### config.mk
export PLATFORM = ihp-sg13g2
export DESIGN_NAME = overlay_fb_writer
export DESIGN_NICKNAME = d
export VERILOG_FILES = /design/src/rtl/overlay_pkg.sv /design/src/rtl/sync_fifo.sv /design/src/rtl/overlay_fb_writer.sv
export SDC_FILE = /design/constraint.sdc
export NUM_CORES = 1
export LEC_CHECK = 0
export ABC_AREA = 1
export ABC_CLOCK_PERIOD_IN_PS = 2200
export BUFFER_PORTS_ARGS = -buffer_cell sg13g2_buf_2
export CORE_MARGIN = 22
export CORE_UTILIZATION = 59
export CTS_CLUSTER_SIZE = 8
export DETAILED_ROUTE_END_ITERATION = 10
export PLACE_DENSITY = 0.85
export SYNTH_ARGS = -nofsm -noshare
export SYNTH_HDL_FRONTEND = slang
export SYNTH_SLANG_ARGS = --single-unit
### constraint.sdc
create_clock -name clock -period 2.2 [get_ports clock]
set_input_delay 0.11 -clock clock [delete_from_list [all_inputs] [get_ports clock]]
set_output_delay 0.11 -clock clock [all_outputs]
set_load 0.005 [all_outputs]
### src/rtl/overlay_pkg.sv
// overlay_pkg: overlay word field positions, FSM states and a saturating counter helper.
package overlay_pkg;
  localparam int OVL_W       = 54;
  localparam int OVL_MASK_HI = 53;
  localparam int OVL_MASK_LO = 50;
  localparam int OVL_FRAME   = 49;
  localparam int OVL_ADDR_HI = 48;
  localparam int OVL_ADDR_LO = 32;
  localparam int OVL_PIX_HI  = 31;
  localparam logic [16:0] CNT_MAX = 17'h1FFFF;
  typedef enum logic [1:0] {ST_IDLE, ST_WRITE, ST_CLOSE} state_t;
  function automatic logic [16:0] sat_inc(input logic [16:0] v);
    return (v == CNT_MAX) ? v : v + 17'd1;
  endfunction
endpackage

### src/rtl/sync_fifo.sv
// sync_fifo: first-word-fall-through FIFO with registered full/empty derived from a registered count.
module sync_fifo
  import overlay_pkg::*;
#(
  parameter int WIDTH = OVL_W,
  parameter int DEPTH = 4
) (
  input  logic             clock,
  input  logic             reset,
  input  logic             push,
  input  logic [WIDTH-1:0] din,
  input  logic             pop,
  output logic [WIDTH-1:0] head,
  output logic             full,
  output logic             empty
);
  localparam int AW = $clog2(DEPTH);
  logic [WIDTH-1:0] r_mem [DEPTH];
  logic [AW-1:0] r_wptr, r_rptr;
  logic [AW:0] r_count, w_next;
  logic r_full, r_empty, w_push, w_pop;
  assign w_push = push & ~r_full;
  assign w_pop  = pop & ~r_empty;
  assign w_next = r_count + (AW+1)'(w_push) - (AW+1)'(w_pop);
  assign head   = r_mem[r_rptr];
  assign full   = r_full;
  assign empty  = r_empty;
  always_ff @(posedge clock) if (w_push) r_mem[r_wptr] <= din;
  always_ff @(posedge clock) begin
    if (reset) begin
      r_wptr  <= '0;
      r_rptr  <= '0;
      r_count <= '0;
      r_full  <= 1'b0;
      r_empty <= 1'b1;
    end else begin
      r_wptr  <= r_wptr + AW'(w_push);
      r_rptr  <= r_rptr + AW'(w_pop);
      r_count <= w_next;
      r_full  <= w_next == (AW+1)'(DEPTH);
      r_empty <= w_next == '0;
    end
  end
endmodule

### src/rtl/overlay_fb_writer.sv
// overlay_fb_writer: buffers overlay words and turns them into byte-masked framebuffer writes,
// closing a frame on a frame-bit change or on flush with a frame_done/ack handshake.
module overlay_fb_writer
  import overlay_pkg::*;
#(
  parameter int               DEPTH    = 4,
  parameter int               FB_AW    = 28,
  parameter logic [FB_AW-1:0] FB0_BASE = 28'h0010000,
  parameter logic [FB_AW-1:0] FB1_BASE = 28'h0030000
) (
  input  logic             clock,
  input  logic             reset,
  input  logic [OVL_W-1:0] din,
  input  logic             din_valid,
  output logic             din_ready,
  input  logic             flush,
  output logic             wr_valid,
  input  logic             wr_ready,
  output logic [FB_AW-1:0] wr_addr,
  output logic [31:0]      wr_data,
  output logic [3:0]       wr_mask,
  output logic             frame_done,
  input  logic             frame_done_ack,
  output logic             frame_done_id,
  output logic [16:0]      write_count,
  output logic [16:0]      drop_count
);
  logic [OVL_W-1:0] w_head;
  logic w_full, w_empty, w_push, w_pop, w_frame;
  logic [3:0] w_mask;
  logic [FB_AW-1:0] w_addr;
  state_t r_state;
  logic r_wr_valid, r_done, r_done_id, r_cur_frame, r_next_frame;
  logic [FB_AW-1:0] r_wr_addr;
  logic [31:0] r_wr_data;
  logic [3:0] r_wr_mask;
  logic [16:0] r_wc, r_dc;
  assign din_ready = ~w_full & ~reset;
  assign w_push    = din_valid & din_ready;
  assign w_mask    = w_head[OVL_MASK_HI:OVL_MASK_LO];
  assign w_frame   = w_head[OVL_FRAME];
  assign w_addr    = (w_frame ? FB1_BASE : FB0_BASE) + FB_AW'({w_head[OVL_ADDR_HI:OVL_ADDR_LO], 2'b00});
  assign w_pop     = (r_state == ST_IDLE) & ~w_empty & (w_frame == r_cur_frame);
  sync_fifo #(.WIDTH(OVL_W), .DEPTH(DEPTH)) u_fifo (
    .clock(clock), .reset(reset), .push(w_push), .din(din), .pop(w_pop),
    .head(w_head), .full(w_full), .empty(w_empty)
  );
  always_ff @(posedge clock) begin
    if (reset) begin
      r_state      <= ST_IDLE;
      r_wr_valid   <= 1'b0;
      r_wr_addr    <= '0;
      r_wr_data    <= '0;
      r_wr_mask    <= '0;
      r_done       <= 1'b0;
      r_done_id    <= 1'b0;
      r_cur_frame  <= 1'b1;
      r_next_frame <= 1'b1;
      r_wc         <= '0;
      r_dc         <= '0;
    end else begin
      if (r_done & frame_done_ack) r_done <= 1'b0;
      case (r_state)
        ST_IDLE: begin
          if (!w_empty && w_frame != r_cur_frame) begin
            r_state      <= ST_CLOSE;
            r_next_frame <= w_frame;
          end else if (w_pop && w_mask != 4'd0) begin
            r_wr_valid <= 1'b1;
            r_wr_addr  <= w_addr;
            r_wr_data  <= w_head[OVL_PIX_HI:0];
            r_wr_mask  <= w_mask;
            r_state    <= ST_WRITE;
          end else if (w_pop) begin
            r_dc <= sat_inc(r_dc);
          end else if (w_empty && flush && (r_wc != '0 || r_dc != '0)) begin
            r_state      <= ST_CLOSE;
            r_next_frame <= r_cur_frame;
          end
        end
        ST_WRITE: if (wr_ready) begin
          r_wr_valid <= 1'b0;
          r_wc       <= sat_inc(r_wc);
          r_state    <= ST_IDLE;
        end
        ST_CLOSE: if (!r_done) begin
          // a previous frame still awaiting its ack holds us here
          r_done      <= 1'b1;
          r_done_id   <= r_cur_frame;
          r_wc        <= '0;
          r_dc        <= '0;
          r_cur_frame <= r_next_frame;
          r_state     <= ST_IDLE;
        end
        default: r_state <= ST_IDLE;
      endcase
    end
  end
  assign wr_valid      = r_wr_valid;
  assign wr_addr       = r_wr_addr;
  assign wr_data       = r_wr_data;
  assign wr_mask       = r_wr_mask;
  assign frame_done    = r_done;
  assign frame_done_id = r_done_id;
  assign write_count   = r_wc;
  assign drop_count    = r_dc;
endmodule

==> metrics.cfg, run 1 <==
[run_status]
outcome=finished, final reports clean

[floorplanning]
dieArea_um2=67100
io_pins=162
row_count=56
die_h_um=259
start_util=0.601
core-area_um2=45400
die_w_um=259
num_tap_cells=0

[logic_synthesis]
synth_area_um2=27300
syn_inst=1684
yosys-top-cells-area=dfrbpq_1 57%, o21ai_1 11%, nand2_1 8.1%
synth_ff_type=dfrbpq_1
synth_seq_cells=320
syn_avg_cell_area_um2=16.2
yosysMostFrequentCell=o21ai_1
yosys_warnings=1
yosysUniqueCellTypes=30
synth_top_area_share=0.574
seq_area_frac_synth=0.574
ys_top_cells_by_count=325 x o21ai_1, 320 x dfrbpq_1, 305 x nand2_1, 196 x a21oi_1, 157 x inv_1
synth_top_cell_by_area=dfrbpq_1

[global_route]
grt-ovfl-total=0
grt_pass1_vias=12730
grt_max_degree=9
grt_use_total=0.102
grt_pass1_wl_um=82800
grt_antenna_before_repair=0

[cells_and_area]
drive_above_1_share=0.103
diodes=0
layout.nets=2323
final_core_util=0.735
fillers=2047
regArea_um2=15700
multiInputGateArea_um2=9710
fin_area_um2=33400
area_delta_synth_final_pct=22.3
instances_no_fill=2261

[clocking]
htreeDepth=3
cts_root_buffer=buf_8
cts_tree=built
clock-sinks=320
clk_latency_ps=310
cts_buffer_depth=3
clk_pin_slew_ps=30
cts_buffers=49

[worst_setup_path]
worst_ep_required_time_ps=2390
crit_buf_inv=3
path_cells=nand2_1 > nor3_2 > nand4_1 > nor3_2 > nand4_1 > buf_2 > nor3_2 > nand4_1 > nand2_1 > nand2_2 > nand2_2 > inv_2 > buf_1 > nor2_1 > nor2_1
slowest_delay_ps=240
crit_path_start_kind=flip-flop
critPathSlowestCell=nand4_1
crit_type=flip-flop to flip-flop
cp.arrival_ps=2150
crit_fanout=8
path_delay_family=simple AND/OR/NAND/NOR gates
critPathCaptureType=flip-flop

[timing]
max_freq_ghz=0.510
setup_viol=0
drv_fanout=0
worst_clock_skew_ps=7.08
tightest_slew_ps=395
setup_slack_ps=240
grt_setup_unrepaired=false
hold_viol_final=0
slew_viol_final=0
slew_headroom=0.842
fin_crit_ps=1960
whs_ps=35.7
finalCritPeriodShare=0.891
tns_ps=0

[routing]
route.metal3.wl_um=21600
dr_wl_metal4_um=1730
drc=0
drtPass1Iterations=5
drt-total-wl_um=52400
drtIter0Drc=593
drtAntennaViolNets=0
vias_per_cell=5.60
drt-metal2-wl_um=29100
wl_per_cell_um=23.2
top_layer=Metal4
vias=12669

[run]
maxCapViolations=0

[pwr]
peakVddDrop_mv=24.8
fin_total_pwr_mw=20.0
leakagePower_nw=946
pwr_density_cell_nw_per_um2=598

[placement]
dp_slack_ps=163
dp_hpwl_um=40500
gp_congestion=0.502
placed_cell_area_um2=31300
port_buffers=151
placed_cells=2207

[hold_path]
hold_path.class=primary input to flip-flop

worst paths after layout:
path / slack (ps) / endpoint / from / depth (start not counted)
worst min-delay path: 40 / u_fifo.r_mem[2][25] / din[25] / 3
worst max register to register: 240 / drop_count[12] / drop_count[0] / 15
worst min register to register: 280 / u_fifo.r_mem[3][41] / u_fifo.r_mem[3][41] / 2
worst max-delay path: 240 / drop_count[12] / drop_count[0] / 15
logic make-up after synthesis:
group / share of synthesized area
compound gates: 0.177
xor+xnor: 0.00532
buf+inv: 0.0691
flops: 0.574
mux: 0.0306
other cells: 0.000532
simple gates: 0.143
power breakdown:
part,internal [mW],switching [mW]
sequential,10.5,0.724
clock,2.93,1.61
combinational,1.80,2.41
total,15.2,4.74
state kept, by name, indices dropped and copies added, names as in the netlist:
name,flops
u_fifo.r_rptr,2
u_fifo.r_count,3
r_next_frame,1
wr_mask,4
u_fifo.r_wptr,2
wr_valid,1
frame_done,1
frame_done_id,1
write_count,17
u_fifo.r_mem,216
u_fifo.full,1
u_fifo.empty,1
wr_addr,18
r_cur_frame,1
drop_count,17
wr_data,32
r_state,2
layout by cell type (no fill, tap or decap), drive strengths merged:
master	Yosys	layout
inv	160	160
nand2b	16	16
nor2	77	77
a21oi	196	196
tielo	1	10
nor4	6	6
a22oi	1	1
dfrbpq	320	320
mux2	46	46
nor2b	6	6
nand4	11	11
dlygate4sd3	0	2
a21o	8	8
nand2	310	310
nand3	50	50
xor2	2	2
xnor2	8	8
tiehi	1	320
o21ai	325	325
nand3b	2	2
buf	125	372
nor3	13	13
timing repair:
action                                  4_1_cts  5_1_grt
hold buffers                                  2        0
setup buffers                                 0        3
hold endpoints to repair                      4        0
endpoints found under the setup margin        0       16
gates resized for setup                       0        1
layout make-up:
| class | count | area share |
|---|---|---|
| Multi-Input combinational cell | 1077 | 0.291 |
| Timing Repair Buffer | 325 | 0.0804 |
| Clock buffer | 49 | 0.0607 |
| Tie cell | 330 | 0.0718 |
| Inverter | 160 | 0.0264 |
| Sequential cell | 320 | 0.470 |
worst register-to-register path, stage delays in order (launching register included):
cell and delay (ps):
dfrbpq_1 220, nand2_1 130, nor3_2 110, nand4_1 240, nor3_2 130, nand4_1 110, buf_2 120, nor3_2 120
nand4_1 120, nand2_1 60, nand2_2 110, nand2_2 90, inv_2 70, buf_1 120, nor2_1 70, nor2_1 50
per-layer routing:
metal | vias up | global-route usage
Metal5 | - | 0
Metal4 | 0 | 0.00112
Metal3 | 330 | 0.153
Metal2 | 5694 | 0.269
Metal1 | 6645 | -
Note: power is estimated with default switching activity, not from simulation.
==> run 2: changes to the inputs <==
Settings changed: ABC_AREA 1 to unset, CORE_UTILIZATION 59 to 58, PLACE_DENSITY 0.85 to 0.84.
==> metrics.cfg, run 2 <==
[timing]
setup_slack_ps=229  ; -11.1 ps
finalCritPeriodShare=0.896  ; +0.00504
max_freq_ghz=0.507  ; -0.56%
hold_viol_final=0  ; unchanged
slew_viol_final=0  ; unchanged
worst_clock_skew_ps=7.48  ; +0.402 ps
setup_viol=0  ; unchanged
drv_fanout=0  ; unchanged
tns_ps=0  ; unchanged
slew_headroom=0.822  ; -0.0200
fin_crit_ps=1970  ; +11.1 ps
grt_setup_unrepaired=false
tightest_slew_ps=445  ; +50.1 ps

[cells_and_area]
instances_no_fill=1723  ; -24%
drive_above_1_share=0.127  ; +0.0230
diodes=0  ; unchanged
final_cell_mix=320 x dfrbpq_1, 320 x tiehi, 221 x mux2_1
fin_area_um2=33000  ; -0.98%
area_delta_synth_final_pct=23.4
regMostFlops=u_fifo.r_mem
fillers=1856  ; -9.3%
layout.nets=1785  ; -23%
largest_register_ff_count=216  ; unchanged

[floorplanning]
num_tap_cells=0  ; unchanged
die_h_um=259  ; about the same
row_count=56  ; unchanged
dieArea_um2=67000  ; -0.17%
start_util=0.589  ; -0.0114
io_pins=162  ; unchanged
core-area_um2=45400  ; unchanged
die_w_um=259  ; about the same

[placement]
dp_hpwl_um=36800  ; -9.2%
port_buffers=151  ; unchanged
placed_cells=1633  ; -26%
placed_cell_area_um2=30300  ; -3.0%
dp_slack_ps=224  ; +60.7 ps
gp_congestion=0.501  ; -0.16%

[logic_synthesis]
yosys_warnings=1  ; unchanged
ys_top_cells_by_count=320 x dfrbpq_1, 221 x mux2_1, 140 x nand2_1, 89 x a21oi_1, 54 x mux4_1
yosysUniqueCellTypes=36  ; +20%
syn_inst=1149  ; -32%
seq_area_frac_synth=0.586  ; +0.0111
yosys-top-cells-area=dfrbpq_1 59%, mux2_1 15%, mux4_1 7.7%
synth_seq_cells=320  ; unchanged
synth_area_um2=26800  ; -1.9%
synth_top_cell_by_area=dfrbpq_1
yosysMostFrequentCell=dfrbpq_1
synth_top_area_share=0.586  ; +0.0111
synth_ff_type=dfrbpq_1
syn_avg_cell_area_um2=23.3  ; +44%

[global_route]
use_metal2=0.244  ; -0.0250
grt_pass1_wl_um=74000  ; -11%
grt_pass1_vias=10456  ; -18%
grt_util_metal4=0  ; -0.00112
grt_use_total=0.0943  ; -0.00821
grt-ovfl-total=0  ; unchanged
grt_max_degree=9  ; unchanged
globalRoute.busiestLayer=Metal2
metal3_usage=0.144  ; -0.00874
grt_antenna_before_repair=0  ; unchanged

[pwr]
peakVddDrop_mv=17.9  ; -28%
intPower_mw=15.0  ; -1.4%
pwr_density_cell_nw_per_um2=566  ; -5.4%
seqPwrFrac=0.568  ; +0.006
sw_frac_of_total=0.197  ; -0.0403
p_clk_frac=0.243  ; +0.015
p_switching_mw=3.68  ; -22%
leakagePower_nw=1010  ; +6.8%
comb_power_share=0.190  ; -0.021

[clocking]
cts_setup_buffers=0  ; unchanged
clk_latency_ps=300  ; about the same
htreeDepth=3  ; unchanged
cts_root_buffer=buf_8
cts.repair.resized=0  ; unchanged
cts_tree=built
cts_buffers=49  ; unchanged
cts_buffer_depth=3  ; unchanged
clock-sinks=320  ; unchanged
clk_pin_slew_ps=30  ; about the same

[routing]
route.metal3.wl_um=20800  ; -3.5%
vias=9896  ; -22%
drtPass1Iterations=4  ; -1
drt-total-wl_um=48800  ; -6.9%
drtAntennaViolNets=0  ; unchanged
wl_per_cell_um=28.3  ; +22%
vias_per_cell=5.74  ; +2.5%
drc=0  ; unchanged
drtIter0Drc=457  ; -23%
dr_wl_metal4_um=750  ; -57%
drt-metal2-wl_um=27200  ; -6.4%

[worst_setup_path]
path_delay_family=buffers and inverters
critPathSlowestCell=buf_1
path_cells=buf_1 > mux4_1 > xor2_1 > nor4_1 > buf_1 > buf_1 > nand2_1 > a21oi_1
crit_fanout=8  ; unchanged
crit_type=flip-flop to flip-flop
crit_buf_inv=3  ; unchanged
cpMostUsedCell=buf_1
critPathCaptureType=flip-flop
worst_ep_required_time_ps=2380  ; about the same
cp.arrival_ps=2150  ; about the same
crit_path_start_kind=flip-flop
slowest_delay_ps=340  ; +100 ps

[run]
maxCapViolations=0  ; unchanged

[hold_path]
hold_path.class=primary input to flip-flop

[run_status]
outcome=finished, final reports clean

==> run 2: cell count changes after synthesis, sizes merged, moves of 54 or more <==
cell   change
mux4      +54
nand2    -170
o21ai    -302
mux2     +175
a21oi    -106
inv      -141
==> run 2: layer usage <==
layer   up-vias  part of all wire
Metal3      152              0.43
Metal4        3             0.015
Metal2     4520              0.56
Metal1     5221                 -
Metal5        -           0.00010
==> run 2: final cells by class <==
| type | count | area [um^2] | share of cell area |
|---|---|---|---|
| clock buffer | 49 | 2030 | 0.0613 |
| inverter | 19 | 103 | 0.00313 |
| multi-input combinational | 708 | 10000 | 0.303 |
| sequential | 320 | 15700 | 0.474 |
| tie | 330 | 2400 | 0.0725 |
| timing repair buffer | 297 | 2840 | 0.0859 |
==> run 2: final timing paths <==
path                                  startpoint                  end  cells after the start  slack, ps
worst max-delay path            u_fifo.r_rptr[0]           wr_data[7]                      8        230
worst min-delay path                     din[17]  u_fifo.r_mem[2][17]                      2         30
worst max register to register  u_fifo.r_rptr[0]           wr_data[7]                      8        230
worst min register to register        wr_data[5]           wr_data[5]                      2        300
==> run 2: kinds of logic (layout without fill, tap and decap cells) <==
logic type / after synthesis / in the layout / synth area share
AO/OA/AOI/OAI: 131 / 131 / 0.0473
XOR/XNOR: 13 / 13 / 0.00705
buffers and inverters: 119 / 365 / 0.0402
flip-flops: 320 / 320 / 0.586
multiplexers: 275 / 275 / 0.227
other: 2 / 330 / 0.000542
AND/OR/NAND/NOR: 289 / 289 / 0.0927
==> run 2: through the flow <==
stage               total power, mW  utilization  hold WS (ps)
floorplan                      13.2            -           239
global placement               14.0        0.668           286
detailed placement             14.1        0.668           291
CTS                            18.7        0.717         0.391
global route                   19.3        0.728          1.62
finish                         18.7        0.728          29.8
==> run 2: power by group through the flow <==
stage,Combinational (mW),Sequential [mW],Clock (mW)
after floorplan,2.74,10.4,0
after detailed placement,3.47,10.7,0
after global placement,3.38,10.6,0
after CTS,3.52,10.6,4.57
final,3.54,10.6,4.54
after global routing,3.84,10.7,4.76
==> run 2: timing repair <==
item	4_1_cts	5_1_grt
endpoints found under the setup margin	0	0
hold buffers	11	30
endpoints found under the hold margin	18	51
==> run 3: changes to the inputs <==
Settings changed: BUFFER_PORTS_ARGS -buffer_cell sg13g2_buf_2 to unset, CORE_UTILIZATION 58 to 62, DONT_BUFFER_PORTS set to 1, SETUP_SLACK_MARGIN set to 0.02.
==> metrics.cfg, run 3 (same netlist as run 2, synthesis figures left out) <==
[clocking]
cts_buffers=49  ; unchanged
htreeDepth=3  ; unchanged
cts_root_buffer=buf_8
clk_pin_slew_ps=20  ; about the same
clock-sinks=320  ; unchanged
clk_latency_ps=310  ; about the same
cts_buffer_depth=3  ; unchanged
cts_tree=built

[pwr]
leakagePower_nw=880  ; -13%
intPower_mw=14.9  ; -0.64%
fin_total_pwr_mw=18.6  ; -0.50%
p_switching_mw=3.69  ; about the same
seqPwrFrac=0.575  ; +0.007
peakVddDrop_mv=13.6  ; -24%
pwr_density_cell_nw_per_um2=580  ; +2.6%
p_clk_frac=0.245  ; +0.002
sw_frac_of_total=0.198  ; +0.00115
comb_power_share=0.180  ; -0.010

[run_status]
outcome=finished, final reports clean

[floorplanning]
core-area_um2=42300  ; -6.8%
io_pins=162  ; unchanged
row_count=54  ; -3.6%
die_w_um=252  ; -2.7%
dieArea_um2=63400  ; -5.4%
num_tap_cells=0  ; unchanged
die_h_um=252  ; -2.7%
start_util=0.633  ; +0.0431

[routing]
drtPass1Iterations=4  ; unchanged
drtAntennaViolNets=0  ; unchanged
route.metal3.wl_um=20800  ; -0.12%
top_layer=Metal5
vias=9653  ; -2.5%
drt-total-wl_um=50200  ; +2.8%
wl_per_cell_um=31.6  ; +12%
drt-metal2-wl_um=28100  ; +3.2%
drc=0  ; unchanged
drtIter0Drc=504  ; +10%
vias_per_cell=6.09  ; +6.0%
dr_wl_metal4_um=1280  ; +71%

[timing]
worst_clock_skew_ps=8.56  ; +1.08 ps
tns_ps=0  ; unchanged
tightest_slew_ps=425  ; -20.5 ps
max_freq_ghz=0.506  ; -0.22%
grt_setup_unrepaired=false
hold_viol_final=0  ; unchanged
setup_viol=0  ; unchanged
drv_fanout=0  ; unchanged
fin_crit_ps=1980  ; +4.28 ps
slew_headroom=0.831  ; +0.00817
finalCritPeriodShare=0.898  ; +0.00195
slew_viol_final=0  ; unchanged

[placement]
dp_hpwl_um=35200  ; -4.4%
gp_congestion=0.501  ; about the same
port_buffers=0  ; -100%

[cells_and_area]
final_cell_mix=320 x tiehi, 319 x dfrbpq_1, 221 x mux2_1
drive_above_1_share=0.0536  ; -0.0729
layout.nets=1648  ; -7.7%
final_common_cell=tiehi
diodes=0  ; unchanged
area_delta_synth_final_pct=19.7
largest_register_ff_count=216  ; unchanged
regMostFlops=u_fifo.r_mem

[worst_setup_path]
worst-r2r-setup-slack_ps=220  ; about the same
slowest_delay_ps=350  ; about the same
critPathSlowestCell=mux4_1
worst_ep_required_time_ps=2390  ; about the same
path_cells=buf_2 > mux4_1 > xnor2_1 > nand4_1 > buf_1 > a21o_1 > buf_1 > o21ai_1 > o21ai_1
crit_path_start_kind=flip-flop
crit_type=flip-flop to flip-flop
crit_fanout=8  ; unchanged
critPathCaptureType=flip-flop
cp.arrival_ps=2160  ; about the same

[global_route]
grt_antenna_before_repair=0  ; unchanged
grt-ovfl-total=0  ; unchanged
grt_max_degree=94  ; +85
grt_pass1_wl_um=74700  ; +0.84%
grt_pass1_vias=9960  ; -4.7%
grt_use_total=0.102  ; +0.00729

[run]
maxCapViolations=0  ; unchanged

[hold_path]
hold_path.class=primary input to flip-flop

run 3: worst paths after layout:
path	from	endpoint	cells after the start
max	u_fifo.r_rptr[1]	drop_count[3]	9
min	din_valid	u_fifo.r_wptr[1]	3
max reg2reg	u_fifo.r_rptr[1]	drop_count[3]	9
min reg2reg	wr_addr[8]	wr_addr[8]	2
run 3: stage by stage:
step	util	hold WS (ps)	cells	cell area (um^2)	setup slack [ps]
2_1_floorplan	-	239	1477	29200	748
3_3_place_gp	0.684	215	1463	29000	145
3_5_place_dp	0.684	216	1463	29000	79.0
4_1_cts	0.755	60.6	1570	31900	64.6
5_1_grt	0.757	89.1	1586	32100	67.3
6_report	0.757	73.3	1586	32100	225
run 3: layout make-up:
cell class / instances / area [um^2]
multi-input cells: 708 / 10000
flip-flops and latches: 320 / 15700
repair buffers: 160 / 1830
clock buffers: 49 / 2030
fillers: 1598 / 10300
tie cells: 330 / 2400
inverters: 19 / 103
run 3: metal layers:
| layer | track usage | up-vias |
|---|---|---|
| Metal1 | - | 4944 |
| Metal2 | 0.269 | 4476 |
| Metal3 | 0.150 | 229 |
| Metal4 | 0.000838 | 4 |
| Metal5 | 0 | - |
run 3: what timing repair did:
| item | in CTS | in global routing |
|---|---|---|
| hold buffers | 58 | 0 |
| endpoints found under the setup margin | 1 | 1 |
| hold endpoints to repair | 308 | 0 |
| setup buffers | 0 | 0 |
| pin swaps | 0 | 0 |
| resized for setup | 1 | 1 |
run 3: power by group through the flow:
stage                     sequential, mW  combinational, mW  clock (mW)
after global routing                10.8               3.62        4.78
after global placement              10.7               3.07           0
after detailed placement            10.8               3.16           0
after CTS                           10.7               3.32        4.57
final                               10.7               3.35        4.55
after floorplan                     10.4               2.74           0
run 3: worst max-delay path: cells and delay by family (launching register included):
family / cells / cell delay (ps)
simple gates: 1 / 230
buf+inv: 3 / 540
xor+xnor: 1 / 170
mux: 1 / 350
flops: 1 / 210
compound gates: 3 / 370
